`src/rtl/seg_scan_ctrl.sv`:
```
// Synchronises the processor's 7-segment outputs, filters them for stability,
// captures the low/high digit patterns and multiplexes them onto two anodes.
module seg_scan_ctrl #(
    parameter int unsigned REFRESH_DIV   = 1024,
    parameter int unsigned STABLE_CYCLES = 4,
    parameter bit          ACTIVE_LOW    = 1'b1
) (
    input  logic       clk,
    input  logic       rst_n,
    input  logic [6:0] seg_in,
    input  logic       lsb_in,
    input  logic       disp_en,
    output logic [6:0] seg_out,
    output logic [1:0] an_out,
    output logic       frame_tick,
    output logic       valid_out,
    output logic [6:0] digit_lo,
    output logic [6:0] digit_hi
);

    localparam int unsigned RW = (REFRESH_DIV > 1) ? $clog2(REFRESH_DIV) : 1;
    localparam int unsigned SW = $clog2(STABLE_CYCLES + 1);

    localparam logic [RW-1:0] RCNT_LAST = RW'(REFRESH_DIV - 1);
    localparam logic [SW-1:0] STAB_CAP  = SW'(STABLE_CYCLES - 1);
    localparam logic [SW-1:0] STAB_MAX  = SW'(STABLE_CYCLES);
    localparam logic [1:0]    AN_OFF    = {2{ACTIVE_LOW}};
    localparam logic [6:0]    SEG_OFF   = {7{ACTIVE_LOW}};

    typedef enum logic [1:0] {
        BLANK   = 2'd0,
        SCAN_LO = 2'd1,
        SCAN_HI = 2'd2
    } state_t;

    logic [7:0]    sync1;
    logic [7:0]    sync2;
    logic [7:0]    w_prev;
    logic [SW-1:0] stab_cnt;
    logic          cap;
    logic          got_lo;
    logic          got_hi;
    logic          got_lo_nxt;
    logic          got_hi_nxt;

    state_t        state;
    state_t        state_nxt;
    logic [RW-1:0] rcnt;
    logic [RW-1:0] rcnt_nxt;
    logic          lo_on;
    logic          hi_on;
    logic          tick_nxt;
    logic [6:0]    seg_true;
    logic [1:0]    an_nxt;
    logic [6:0]    seg_nxt;

    // Two-flop synchroniser for the asynchronous {digit flag, segments} bus
    always_ff @(posedge clk) begin
        if (!rst_n) begin
            sync1 <= '0;
            sync2 <= '0;
        end else begin
            sync1 <= {lsb_in, seg_in};
            sync2 <= sync1;
        end
    end

    // Stability counter: restarts on any change, saturates once captured
    always_ff @(posedge clk) begin
        if (!rst_n) begin
            w_prev   <= '0;
            stab_cnt <= '0;
        end else begin
            w_prev <= sync2;
            if (sync2 != w_prev) begin
                stab_cnt <= '0;
            end else if (stab_cnt != STAB_MAX) begin
                stab_cnt <= stab_cnt + SW'(1);
            end
        end
    end

    assign cap        = (sync2 == w_prev) && (stab_cnt == STAB_CAP);
    assign got_lo_nxt = got_lo | (cap & sync2[7]);
    assign got_hi_nxt = got_hi | (cap & ~sync2[7]);

    // Capture the stable pattern into the digit selected by the flag bit
    always_ff @(posedge clk) begin
        if (!rst_n) begin
            digit_lo  <= '0;
            digit_hi  <= '0;
            got_lo    <= 1'b0;
            got_hi    <= 1'b0;
            valid_out <= 1'b0;
        end else begin
            if (cap && sync2[7]) begin
                digit_lo <= sync2[6:0];
            end
            if (cap && !sync2[7]) begin
                digit_hi <= sync2[6:0];
            end
            got_lo    <= got_lo_nxt;
            got_hi    <= got_hi_nxt;
            valid_out <= got_lo_nxt & got_hi_nxt;
        end
    end

    // Scan state, refresh counter and registered display drive
    always_ff @(posedge clk) begin
        if (!rst_n) begin
            state      <= BLANK;
            rcnt       <= '0;
            an_out     <= AN_OFF;
            seg_out    <= SEG_OFF;
            frame_tick <= 1'b0;
        end else begin
            state      <= state_nxt;
            rcnt       <= rcnt_nxt;
            an_out     <= an_nxt;
            seg_out    <= seg_nxt;
            frame_tick <= tick_nxt;
        end
    end

    // Next scan state plus anode/segment selection with a dead cycle at rcnt 0
    always_comb begin
        state_nxt = state;
        rcnt_nxt  = rcnt;
        tick_nxt  = 1'b0;
        lo_on     = disp_en && (state == SCAN_LO) && (rcnt != '0);
        hi_on     = disp_en && (state == SCAN_HI) && (rcnt != '0);

        if (!disp_en) begin
            state_nxt = BLANK;
            rcnt_nxt  = '0;
        end else begin
            case (state)
                BLANK: begin
                    state_nxt = SCAN_LO;
                    rcnt_nxt  = '0;
                end
                SCAN_LO: begin
                    if (rcnt == RCNT_LAST) begin
                        state_nxt = SCAN_HI;
                        rcnt_nxt  = '0;
                    end else begin
                        rcnt_nxt = rcnt + RW'(1);
                    end
                end
                SCAN_HI: begin
                    if (rcnt == RCNT_LAST) begin
                        state_nxt = SCAN_LO;
                        rcnt_nxt  = '0;
                        tick_nxt  = 1'b1;
                    end else begin
                        rcnt_nxt = rcnt + RW'(1);
                    end
                end
                default: begin
                    state_nxt = BLANK;
                    rcnt_nxt  = '0;
                end
            endcase
        end

        seg_true = lo_on ? digit_lo : (hi_on ? digit_hi : 7'h00);
        an_nxt   = {hi_on, lo_on} ^ AN_OFF;
        seg_nxt  = seg_true ^ SEG_OFF;
    end

endmodule

```
`config.mk`:
```
export PLATFORM = asap7
export DESIGN_NAME = seg_scan_ctrl
export DESIGN_NICKNAME = d
export VERILOG_FILES = /design/src/rtl/seg_scan_ctrl.sv
export SDC_FILE = /design/constraint.sdc
export NUM_CORES = 1
export LEC_CHECK = 0
export BUFFER_PORTS_ARGS = -buffer_cell BUFx2_ASAP7_75t_R
export CAP_MARGIN = 15
export CORE_MARGIN = 0.5
export CORE_UTILIZATION = 40
export CORNER = TC
export DETAILED_ROUTE_END_ITERATION = 12
export PLACE_DENSITY = 0.63
export SYNTH_ARGS = -nofsm -noshare
export SYNTH_HDL_FRONTEND = slang
export SYNTH_SLANG_ARGS = --single-unit
```
`constraint.sdc`:
```
# times in ps, capacitances in fF
create_clock -name clk -period 230 [get_ports clk]
set_clock_uncertainty 5 [all_clocks]
set_input_delay 23 -clock clk [delete_from_list [all_inputs] [get_ports clk]]
set_output_delay 23 -clock clk [all_outputs]
set_load 2 [all_outputs]
```
After elaboration in Yosys (flattened, before gate mapping)
Cells that the tools add are included.
Word-level totals
  register bits after elaboration: 66
  input port bits: 11
  output and inout port bits: 25
  word-level logic and storage cells: 58
Cells by class
  add/subtract/negate cells: 2
  equality and inequality tests: 9
  muxes and demuxes: 6
  bitwise operators: 11
  reduce and logical (&&, ||, !) cells: 16
Operator list (number)
  7-bit two-way mux: 2
  10-bit by 1-bit adder with 10-bit output (second input constant): 1
  10-bit == test (second input constant): 1
  10-bit nonzero test: 1
  8-bit == test: 1
  8-bit inequality test: 1
  1-bit logical AND: 7
  7-bit inverter: 1
  2-bit one-hot mux with 3 select lines: 1
  2-bit two-way mux: 2
  2-bit by 1-bit inequality test with 1-bit output (second input constant): 2
  1-bit inverter: 4
  2-bit AND reduction: 2
  2-bit OR reduction: 2
  4-bit OR reduction: 1
  3-bit by 1-bit adder with 3-bit output (second input constant): 1
  1-bit bitwise AND: 3
  3-bit by 2-bit == test with 1-bit output (second input constant): 1
  3-bit inequality test (second input constant): 1
  3-bit AND reduction: 1
  2-bit by 1-bit == test with 1-bit output (second input constant): 1
  2-bit == test (second input constant): 1
  2-bit zero test: 1
  2-bit inverter: 1
  3 further kinds: 4

Depth between registers and ports, before layout
Gate-level depths: netlist of run 1.
  depth in word-level cells: 6
  depth in mapped cells: 6
  mapped depth without buffers: 4

Least setup slack after synthesis of run 1
OpenSTA, ideal clock, no wires.
  kind: register -> register
  from: register rcnt[1]
  to: register state[1]
  setup time: 21.1 ps
  arrival: 230.0 ps
  data required time: 203.9 ps
  slack: -26.1 ps
  cell stages (with the launch flop): 5
  buffers on the path: 0
  clock period less this slack: 256.1 ps
  cells stage by stage: DFFHQNx1 > OR4x1 > OR4x2 > OR4x1 > OAI21x1
Between the ends
  word-level cells in the longest chain between the ends: 3
  elaborated cells between the ends (all ways): 4
  classes of those cells: eq/ne: 3; reduce/logical: 1
RTL lines
  from (decl): line 48  | logic [RW-1:0] rcnt;
  from (signal assigned): line 118  | rcnt <= rcnt_nxt;
  10-bit == test (*): line 143, 151
  2-bit by 1-bit inequality test with 1-bit output (no source line)
  2-bit AND reduction (no source line) (*)
  to (signal assigned): line 117  | state <= state_nxt;
  to (decl): line 46  | state_t state;
Every way passes the cells marked *; elsewhere a longest branch is shown, timed or not.
A chain may end at the register's enable or synchronous reset.

Worst setup path in the final report of run 1
  from: register rcnt[3]
  to: register state[1]
Same word-level chain as after synthesis.

==> flow_summary_export.csv, run 1 <==
group,metric,value,unit
run_status,status,"finished with violations",
run_status,violations,"setup timing",
synthesis,ys_ff_latch,66,
clock_tree,clk_latency,63,ps
floorplan,start_util,40.76,%
drt,vias_per_cell,5.483,
min_path,hold_class,"input pin to flop",
clock_tree,cts.sinks,66,
job,drv_cap,0,
drt,drc_errors,0,
sta,period_minus_slack,240.5,ps
floorplan,chipWidth,10.84,um
drt,m3_length,294,um
critical_path,critPathArrivalTime,283,ps
clock_tree,numCtsBuffers,9,
sta,final-setup-viol-count,19,
synthesis,syn_nets,279,
floorplan,rows,36,
placement,preCtsSetupSlack,-11.93,ps
synthesis,yosysMostFrequentCell,"DFFHQNx1",
sta,worst_slew_pin_slew,68.23,ps
drt,ant_nets,0,
sta,finalHoldViolCount,0,
critical_path,critical_path.startpoint,"rcnt[3]$_SDFF_PP0_",
synthesis,synth_ff_type,"DFFHQNx1",
sta,fin_crit_sh,104.6,%
power_and_ir_drop,pwr-share-comb,10.2,%
clock_tree,cts_root_buffer,"BUFx2",
synthesis,synth_top_area_share,49.70,%
sta,finalSetupTns,-135.9,ps
final_layout,fillCellCount,499,
sta,fin_ws,-10.54,ps
critical_path,path_max_fanout,5,
drt,dr_wl_m4,29,um
synthesis,yosys.area.top_type,"DFFHQNx1",
drt,detail_route.wl_per_cell,1.372,um
synthesis,synth_warnings,1,
placement,place_congestion,0.5053,
power_and_ir_drop,switching_share,23.41,%
clock_tree,clkTransAtPathRegs,35,ps
synthesis,syn_inst,268,
floorplan,dieArea,117.5,um^2
clock_tree,cts_buffer_depth,2,
power_and_ir_drop,p_switching,154.7,uW
drt,wl_m2,254,um
sta,max_freq,4157,MHz
clock_tree,cts_tree,"built",
final_layout,drive_above_1_share,52.62,%
final_layout,antenna_cells,0,
power_and_ir_drop,p_leak,48.67,nW
power_and_ir_drop,p_int,506.0,uW
critical_path,cp-end-kind,"flop",
critical_path,cp-start-kind,"flop",
sta,maxSlewViolCount,0,
placement,io_buffers,35,
drt,drtIter0Drc,45,
synthesis,yosysSeqAreaShare,49.70,%
sta,slew-limit-headroom,78.68,%
sta,rsz0062_at_grt,"yes",
global_routing,grt.total_usage,6.635,%
sta,worst_hold_slack,7.758,ps
synthesis,syn_area_per_cell,0.1445,um^2
floorplan,io_pins,36,
drt,via_count,2385,
global_routing,grt_pass1_vias,2391,
power_and_ir_drop,powerDensity,13300,mW/mm^2
drt,drt-total-wl,597,um
clock_tree,h-tree-depth,3,
critical_path,path_class,"flop to flop",
drt,firstDrtPassIters,2,
power_and_ir_drop,clock_power_share,37.6,%
final_layout,area_growth_syn_to_layout,28.28,%
synthesis,ys_types,26,
final_layout,fin_nets,369,
critical_path,cp_data_required_time,272,ps
power_and_ir_drop,irDropWorstVdd,4534,uV
floorplan,core_area,95.00,um^2
synthesis,syn_area,38.72,um^2
power_and_ir_drop,seqPwrFrac,52.2,%
final_layout,final_core_util,52.29,%
synthesis,synthArstFlopShare,0,%
floorplan,die_height,10.84,um
global_routing,grt_first_pass_wirelength,1011,um
placement,dpl.hpwl,395,um
synthesis,synth.top_cells.by_area,"DFFHQNx1 (50%), AND2x2 (9.0%), OA31x2 (7.9%), INVx1 (5.3%), XOR2x2 (4.6%)",
synthesis,ys_top_cells_by_count,"DFFHQNx1 (66), INVx1 (47), AND2x2 (40)",
critical_path,r2r_start,"rcnt[3]$_SDFF_PP0_",
global_routing,overflow,0,
min_path,min_from,"disp_en",
global_routing,grt_max_degree,47,
## what timing repair did
item,in CTS,in global routing
gates resized for setup,1,3
hold buffers,20,6
gates cloned,2,0
pin swaps,7,9
endpoints found under the setup margin,27,31
hold endpoints to repair,10,6
setup buffers,4,2
## placed cells by master (no fill, tap or decap)
cell      netlist  final
INVx3           0      2
NAND2x1         7      7
BUFx10          0      1
OR2x6           0      1
BUFx12f         0      1
NOR2x2          1      1
DFFHQNx1       66     66
OA21x2          2      2
XNOR2x2         1      1
BUFx3           2     23
NOR3x1          2      1
INVx1          47     47
BUFx24          0      1
OR5x1           1      1
AND3x1         11     11
AND2x2         40     40
AND4x1          6      6
XOR2x2         11     11
OR2x2           2      1
BUFx6f          1      7
OR4x1           8      7
BUFx2           9     70
NOR2x1          2      2
BUFx4f          2      3
AO21x1         15     15
OAI21x1         4      4
OA22x2          7      7
OR4x2           1      2
OR3x1           5      5
OA31x2         14     14
NOR3x2          0      2
OA221x2         1      1
## flip-flops by register name (all words and copies together), names as in the netlist
name and flops:
got_hi 1, got_lo 1, seg_out 7, sync2 8
w_prev 8, state 2, frame_tick 1, valid_out 1
stab_cnt 3, digit_hi 7, an_out 2, rcnt 10
digit_lo 7, sync1 8
## worst paths after layout
check | slack [ps] | to | cells after the start
worst max-delay path | -11 | state[1]$_SDFFE_PN0P_ | 4
worst max register to register | -11 | state[1]$_SDFFE_PN0P_ | 4
worst min-delay path | 8 | state[0]$_SDFFE_PN0P_ | 4
worst min register to register | 49 | sync2[3]$_SDFF_PN0_ | 2
## worst max-delay path: stages (launching register included)
cell and delay [ps]:
DFFHQNx1 68, OR4x1 46, OR4x2 53, OR4x1 42
OAI21x1 9
## per-layer routing
layer,track usage [%],vias to the layer above,share of wire (%)
M2,14.30,1248,43
M3,13.13,67,49
M7,0,-,0
M4,2.245,26,4.9
M6,0,0,0
M5,2.810,0,3.2
M1,-,1044,-
## metrics by stage
stage	area [um^2]	cells	power (mW)
2_1_floorplan	39.40	268	0.4056
3_3_place_gp	44.99	385	0.4156
3_5_place_dp	44.99	385	0.4158
4_1_cts	48.95	427	0.6619
5_1_grt	49.67	435	0.6767
6_report	49.67	435	0.6607
## logic make-up after synthesis
family	after synthesis	synth area share, %
buf+inv	61	8.434
xor+xnor	12	4.970
simple gates	86	20.63
compound gates	43	16.27
flops	66	49.70
## power groups by stage
stage                     registers (mW)  clock network [mW]  logic (mW)
after floorplan                    0.360                   0      0.0454
after global placement             0.360                   0      0.0557
after detailed placement           0.360                   0      0.0558
after CTS                          0.345               0.251      0.0657
after global routing               0.345               0.261      0.0707
final                              0.345               0.248      0.0677
## layout make-up
cell class	count	area [um^2]	share of cell area (%)
Inverter	47	2.056	4.139
Tap cell	72	2.100	4.227
Multi-Input combinational cell	142	16.74	33.70
Timing Repair Buffer	92	7.742	15.59
Sequential cell	66	19.25	38.74
Clock inverter	2	0.1458	0.2935
Clock buffer	14	1.648	3.317
Note: power is estimated with default switching activity, not from simulation.
==> run 2, diff against run 1 <==
--- a/config.mk
+++ b/config.mk
@@ -7,4 +7,4 @@
 export LEC_CHECK = 0
+export ABC_CLOCK_PERIOD_IN_PS = 230
 export BUFFER_PORTS_ARGS = -buffer_cell BUFx2_ASAP7_75t_R
-export CAP_MARGIN = 15
 export CORE_MARGIN = 0.5
==> constraint.sdc (replaced) <==
# times in ps, capacitances in fF
create_clock -name clk -period 230 [get_ports clk]
set_clock_uncertainty 5 [all_clocks]
set_input_delay 11.5 -clock clk [delete_from_list [all_inputs] [get_ports clk]]
set_output_delay 11.5 -clock clk [all_outputs]
set_load 2 [all_outputs]
==> run 2 against run 1 <==
Net effect:
- the flow still finishes with violations (setup timing)
- routed wire length fell by 0.34%
- count of clock-buffer cells in the layout stayed put
- die area unchanged
- largest power group unchanged
- via count grew 0.80%
- flip-flop and latch count did not move
- clock power about the same
- core utilization barely moved
- fmax about the same
- first-iteration DRC count rose by 22%
- power barely moved
- critical endpoint unchanged
- worst setup slack better by 0.19 ps
- highest routed layer unchanged
==> flow_summary_export.csv, run 2 (synthesis gave the netlist of run 1 again) <==
group,metric,value,unit
placement,io_buffers,35,
critical_path,r2r_start,"rcnt[3]$_SDFF_PP0_",
final_layout,final_common_cell,"BUFx2",
clock_tree,h-tree-depth,3,
sta,slew-limit-headroom,78.54,%
final_layout,drive_above_1_share,52.75,%
drt,dr_wl_m4,29,um
final_layout,final_core_util,52.27,%
run_status,violations,"setup timing",
floorplan,dieArea,117.5,um^2
sta,finalSetupTns,-139.9,ps
final_layout,multiInputGateArea,16.65,um^2
sta,period_minus_slack,240.3,ps
final_layout,antenna_cells,0,
final_layout,seq_area,19.25,um^2
critical_path,slowest_stage,"DFFHQNx1",
power_and_ir_drop,clock_power_share,37.5,%
drt,ant_nets,0,
floorplan,start_util,40.76,%
min_path,hold_depth,5,
global_routing,grt.total_usage,6.742,%
critical_path,cpMostUsedCell,"OR4x1",
drt,drtIter0Drc,55,
clock_tree,cts_tree,"built",
critical_path,path_max_fanout,5,
sta,worst_slew_pin_slew,68.66,ps
critical_path,cp-end-kind,"flop",
min_path,min_from,"rst_n",
sta,maxSlewViolCount,0,
floorplan,io_pins,36,
min_path,hold_path_end,"state[1]$_SDFFE_PN0P_",
critical_path,cp_top_family,"simple AND/OR/NAND/NOR gates",
critical_path,reg2reg_to,"state[1]$_SDFFE_PN0P_",
clock_tree,cts_root_buffer,"BUFx2",
job,drv_cap,0,
power_and_ir_drop,p_leak,48.60,nW
power_and_ir_drop,p_switching,154.0,uW
final_layout,area_growth_syn_to_layout,28.24,%
global_routing,grt_first_pass_wirelength,1026,um
sta,final-setup-viol-count,19,
drt,m3_length,294,um
final_layout,top_register,"rcnt",
power_and_ir_drop,powerDensity,13300,mW/mm^2
final_layout,fin_nets,370,
critical_path,reg2reg_depth,4,
clock_tree,clk_latency,63,ps
run_status,status,"finished with violations",
clock_tree,numCtsBuffers,9,
critical_path,cp_data_required_time,272,ps
drt,detail_route.wl_per_cell,1.365,um
min_path,hold_class,"input pin to flop",
drt,drt-total-wl,595,um
final_layout,largest_reg_flops,10,
critical_path,path_cells,"OR4x1, OR4x2, OR4x1, OAI21x1",
sta,rsz0062_at_grt,"yes",
sta,fin_ws,-10.34,ps
floorplan,rows,36,
clock_tree,cts_buffer_depth,2,
sta,finalHoldViolCount,0,
power_and_ir_drop,switching_share,23.33,%
power_and_ir_drop,pwr-share-comb,10.3,%
drt,wl_m2,251,um
power_and_ir_drop,finalPower,660.3,uW
critical_path,crit_buf_inv,0,
clock_tree,clkTransAtPathRegs,35,ps
sta,fin_crit_sh,104.5,%
power_and_ir_drop,irDropWorstVdd,4535,uV
global_routing,grt_max_degree,47,
critical_path,path_class,"flop to flop",
critical_path,critPathArrivalTime,282,ps
final_layout,fillCellCount,506,
power_and_ir_drop,seqPwrFrac,52.2,%
final_layout,final_cell_mix,"BUFx2 (71), DFFHQNx1 (66), INVx1 (47)",
placement,place_congestion,0.5053,
global_routing,grt_pass1_vias,2415,
drt,vias_per_cell,5.514,
clock_tree,cts.sinks,66,
critical_path,slowest_delay,68,ps
drt,via_count,2404,
floorplan,core_area,95.00,um^2
sta,max_freq,4161,MHz
drt,drc_errors,0,
floorplan,chipWidth,10.84,um
critical_path,rrSetupSlack,-10,ps
placement,dpl.hpwl,395,um
floorplan,die_height,10.84,um
sta,worst_hold_slack,7.058,ps
global_routing,overflow,0,
critical_path,cp-start-kind,"flop",
power_and_ir_drop,p_int,506.2,uW
drt,firstDrtPassIters,2,
[run 2: cell count changes in the layout (fill, tap and decap cells not counted), sizes merged]
| cell | before | now |
|---|---|---|
| BUF | 106 | 107 |
[run 2: per-stage QoR]
step	area [um^2]	std cells	setup WS (ps)
detailed placement	44.99	385	-11.93
global route	49.66	436	-14.86
floorplan	39.40	268	-26.10
global placement	44.99	385	-9.015
CTS	49.46	434	-9.812
finish	49.66	436	-10.34
[run 2: how the worst max path moves through the flow]
stage          cells past startpoint                 from                        to  slack (ps)
4_1_cts                            4   rcnt[0]$_SDFF_PP0_     state[1]$_SDFFE_PN0P_         -10
6_report                           4   rcnt[3]$_SDFF_PP0_     state[1]$_SDFFE_PN0P_         -10
3_5_place_dp                       4   rcnt[6]$_SDFF_PP0_     state[1]$_SDFFE_PN0P_         -12
5_1_grt                            6  sync2[7]$_SDFF_PN0_  digit_hi[5]$_SDFFE_PN0P_         -15
3_3_place_gp                       4   rcnt[6]$_SDFF_PP0_     state[1]$_SDFFE_PN0P_          -9
2_1_floorplan                      4   rcnt[1]$_SDFF_PP0_     state[1]$_SDFFE_PN0P_         -26
[run 2: repair_timing]
action | CTS | global route
endpoints found under the setup margin | 27 | 31
hold buffers | 27 | 0
cloned | 2 | 0
setup buffers | 4 | 2
pin swaps | 7 | 11
resized for setup | 1 | 2
endpoints found under the hold margin | 21 | 0
[run 2: worst min-delay path: stages]
cell     delay (ps)
BUFx2            15
BUFx2            19
NAND2x1          17
OR4x1            21
OAI21x1           7
[run 2: cell type report]
class	instances	share of cell area, %
Clock buffer	14	3.318
Multi-Input combinational cell	142	33.53
Clock inverter	2	0.2936
Tap cell	72	4.228
Timing Repair Buffer	93	15.74
Sequential cell	66	38.76
Inverter	47	4.140
[run 2: power groups by stage]
| stage | clock [mW] | sequential, mW | combinational, mW |
|---|---|---|---|
| global placement | 0 | 0.360 | 0.0557 |
| CTS | 0.251 | 0.345 | 0.0676 |
| detailed placement | 0 | 0.360 | 0.0558 |
| floorplan | 0 | 0.360 | 0.0454 |
| global route | 0.261 | 0.345 | 0.0709 |
| finish | 0.247 | 0.345 | 0.0679 |
[run 2: metal layers]
| layer | global-route usage (%) | vias to the layer above | part of all wire, % |
|---|---|---|---|
| M5 | 2.810 | 0 | 3.2 |
| M7 | 0 | - | 0 |
| M3 | 13.49 | 73 | 49 |
| M4 | 2.279 | 26 | 4.9 |
| M2 | 14.40 | 1260 | 42 |
| M6 | 0 | 0 | 0 |
| M1 | - | 1045 | - |
==> run 3, diff against run 2 <==
CELL_PAD_IN_SITES_DETAIL_PLACEMENT = 1   (was not set)
CELL_PAD_IN_SITES_GLOBAL_PLACEMENT = 1   (was not set)
PLACE_DENSITY = 0.75   (was 0.63)
==> run 3 against run 2 <==
Net effect:
- the run still ends with setup timing unresolved
- critical path type unchanged
- flip-flop and latch count stayed put
- combinational power decreased by 1%
- first-iteration DRC count grew 3.6%
- via count is 3.7% higher
- largest cell class unchanged
- cell area increased by 1.9%
==> flow_summary_export.csv, run 3 (synthesis gave the netlist of run 1 again) <==
group,metric,value,unit
power_and_ir_drop,finalPower,706.8,uW
final_layout,antenna_cells,0,
drt,detail_route.wl_per_cell,1.570,um
clock_tree,clkTransAtPathRegs,35,ps
final_layout,largest_reg_flops,10,
job,drv_cap,0,
clock_tree,cts.sinks,66,
placement,preCtsSetupSlack,-7.013,ps
sta,slew-limit-headroom,73.85,%
clock_tree,cts_tree,"built",
sta,final-setup-viol-count,21,
sta,finalSetupTns,-106.7,ps
critical_path,reg2reg_depth,6,
final_layout,fillCellCount,638,
global_routing,grt_pass1_vias,2623,
power_and_ir_drop,p_leak,50.24,nW
sta,period_minus_slack,238.2,ps
floorplan,dieArea,117.5,um^2
global_routing,grt_max_degree,47,
final_layout,final_cell_mix,"BUFx2 (74), DFFHQNx1 (66), INVx1 (46)",
floorplan,core_area,95.00,um^2
sta,max_freq,4199,MHz
placement,place_congestion,0.5156,
clock_tree,cts_buffer_depth,2,
clock_tree,clk_latency,64,ps
sta,fin_crit_sh,103.6,%
floorplan,rows,36,
critical_path,slowest_stage,"DFFHQNx1",
critical_path,path_cells,"XOR2x2, OR4x1, BUFx6f, BUFx12f, OA31x2, AO21x1",
final_layout,design_area,50.59,um^2
final_layout,top_register,"rcnt",
min_path,hold_class,"input pin to flop",
critical_path,cp-start-kind,"flop",
placement,place_area,44.88,um^2
final_layout,final_core_util,53.25,%
floorplan,chipWidth,10.84,um
critical_path,critPathArrivalTime,293,ps
drt,vias_per_cell,5.703,
final_layout,post_layout_nonfiller_instances,437,
final_layout,fin_nets,371,
final_layout,seq_area,19.25,um^2
min_path,hold_path_end,"state[1]$_SDFFE_PN0P_",
final_layout,final_common_cell,"BUFx2",
power_and_ir_drop,powerDensity,13970,mW/mm^2
critical_path,reg2reg_to,"digit_lo[0]$_SDFFE_PN0P_",
run_status,violations,"setup timing",
min_path,hold_depth,5,
critical_path,slowest_delay,65,ps
global_routing,grt.total_usage,7.671,%
floorplan,start_util,40.76,%
clock_tree,numCtsBuffers,9,
drt,firstDrtPassIters,2,
sta,worst_slew_pin_slew,83.67,ps
sta,rsz0062_at_grt,"yes",
drt,drc_errors,0,
run_status,status,"finished with violations",
global_routing,grt_first_pass_wirelength,1161,um
final_layout,multiInputGateArea,17.22,um^2
floorplan,die_height,10.84,um
sta,maxSlewViolCount,0,
min_path,min_from,"rst_n",
clock_tree,cts_root_buffer,"BUFx2",
drt,via_count,2492,
sta,fin_ws,-8.178,ps
sta,finalHoldViolCount,0,
drt,drtIter0Drc,57,
placement,placed_cells,385,
power_and_ir_drop,irDropWorstVdd,4575,uV
drt,ant_nets,0,
placement,dpl.hpwl,458.6,um
floorplan,io_pins,36,
final_layout,drive_above_1_share,53.42,%
final_layout,area_growth_syn_to_layout,30.65,%
placement,io_buffers,35,
clock_tree,h-tree-depth,3,
sta,worst_hold_slack,5.551,ps
critical_path,rrSetupSlack,-8,ps
critical_path,cp_data_required_time,285,ps
global_routing,overflow,0,
critical_path,path_max_fanout,7,
critical_path,cp-end-kind,"flop",
critical_path,r2r_start,"sync2[7]$_SDFF_PN0_",
drt,drt-total-wl,686,um
critical_path,path_class,"flop to flop",
run 3: cell types whose count changed in the layout (fill, tap and decap cells not counted), sizes merged:
cell / change
BUF: +1
INV: -1
NOR3: +1
run 3: worst max path at each step:
stage | from | end | slack, ps | cells after the start
final | sync2[7]$_SDFF_PN0_ | digit_lo[0]$_SDFFE_PN0P_ | -8 | 6
after global routing | sync2[7]$_SDFF_PN0_ | digit_hi[6]$_SDFFE_PN0P_ | -15 | 6
after CTS | sync2[3]$_SDFF_PN0_ | got_hi$_SDFF_PN0_ | -7 | 5
after detailed placement | sync2[3]$_SDFF_PN0_ | got_lo$_SDFF_PN0_ | -7 | 5
after global placement | sync2[4]$_SDFF_PN0_ | got_hi$_SDFF_PN0_ | -5 | 5
after floorplan | rcnt[1]$_SDFF_PP0_ | state[1]$_SDFFE_PN0P_ | -26 | 4
run 3: layout make-up:
cell class              instances  share of cell area, %
clock inverters                 1                 0.1441
multi-input cells             143                  34.03
well taps                      72                  4.150
repair buffers                 93                  15.42
clock buffers                  15                  4.121
flip-flops and latches         66                  38.04
inverters                      47                  4.092
run 3: layer usage:
metal,up-vias,GRT usage (%),wire [um]
M7,-,0,0
M6,0,0,0
M2,1331,16.16,278
M3,86,15.88,350
M5,0,2.810,18
M1,1048,-,-
M4,27,2.513,38
run 3: worst max-delay path, delay by kind of cell, from the launching register on:
kind | cells | cell delay [ps]
simple gates | 1 | 36
flops | 1 | 65
buf+inv | 2 | 51
compound gates | 2 | 46
xor+xnor | 1 | 32
run 3: power breakdown:
part           switching [mW]  internal [mW]
registers             0.00323          0.342
clock network           0.124          0.171
logic                  0.0331         0.0337
run 3: repair_timing:
action / in CTS / in global routing
endpoints found under the setup margin: 31 / 27
hold buffers: 27 / 1
gates cloned: 2 / 0
resized for setup: 6 / 3
pin swaps: 6 / 5
hold endpoints to repair: 17 / 1
setup buffers: 6 / 0
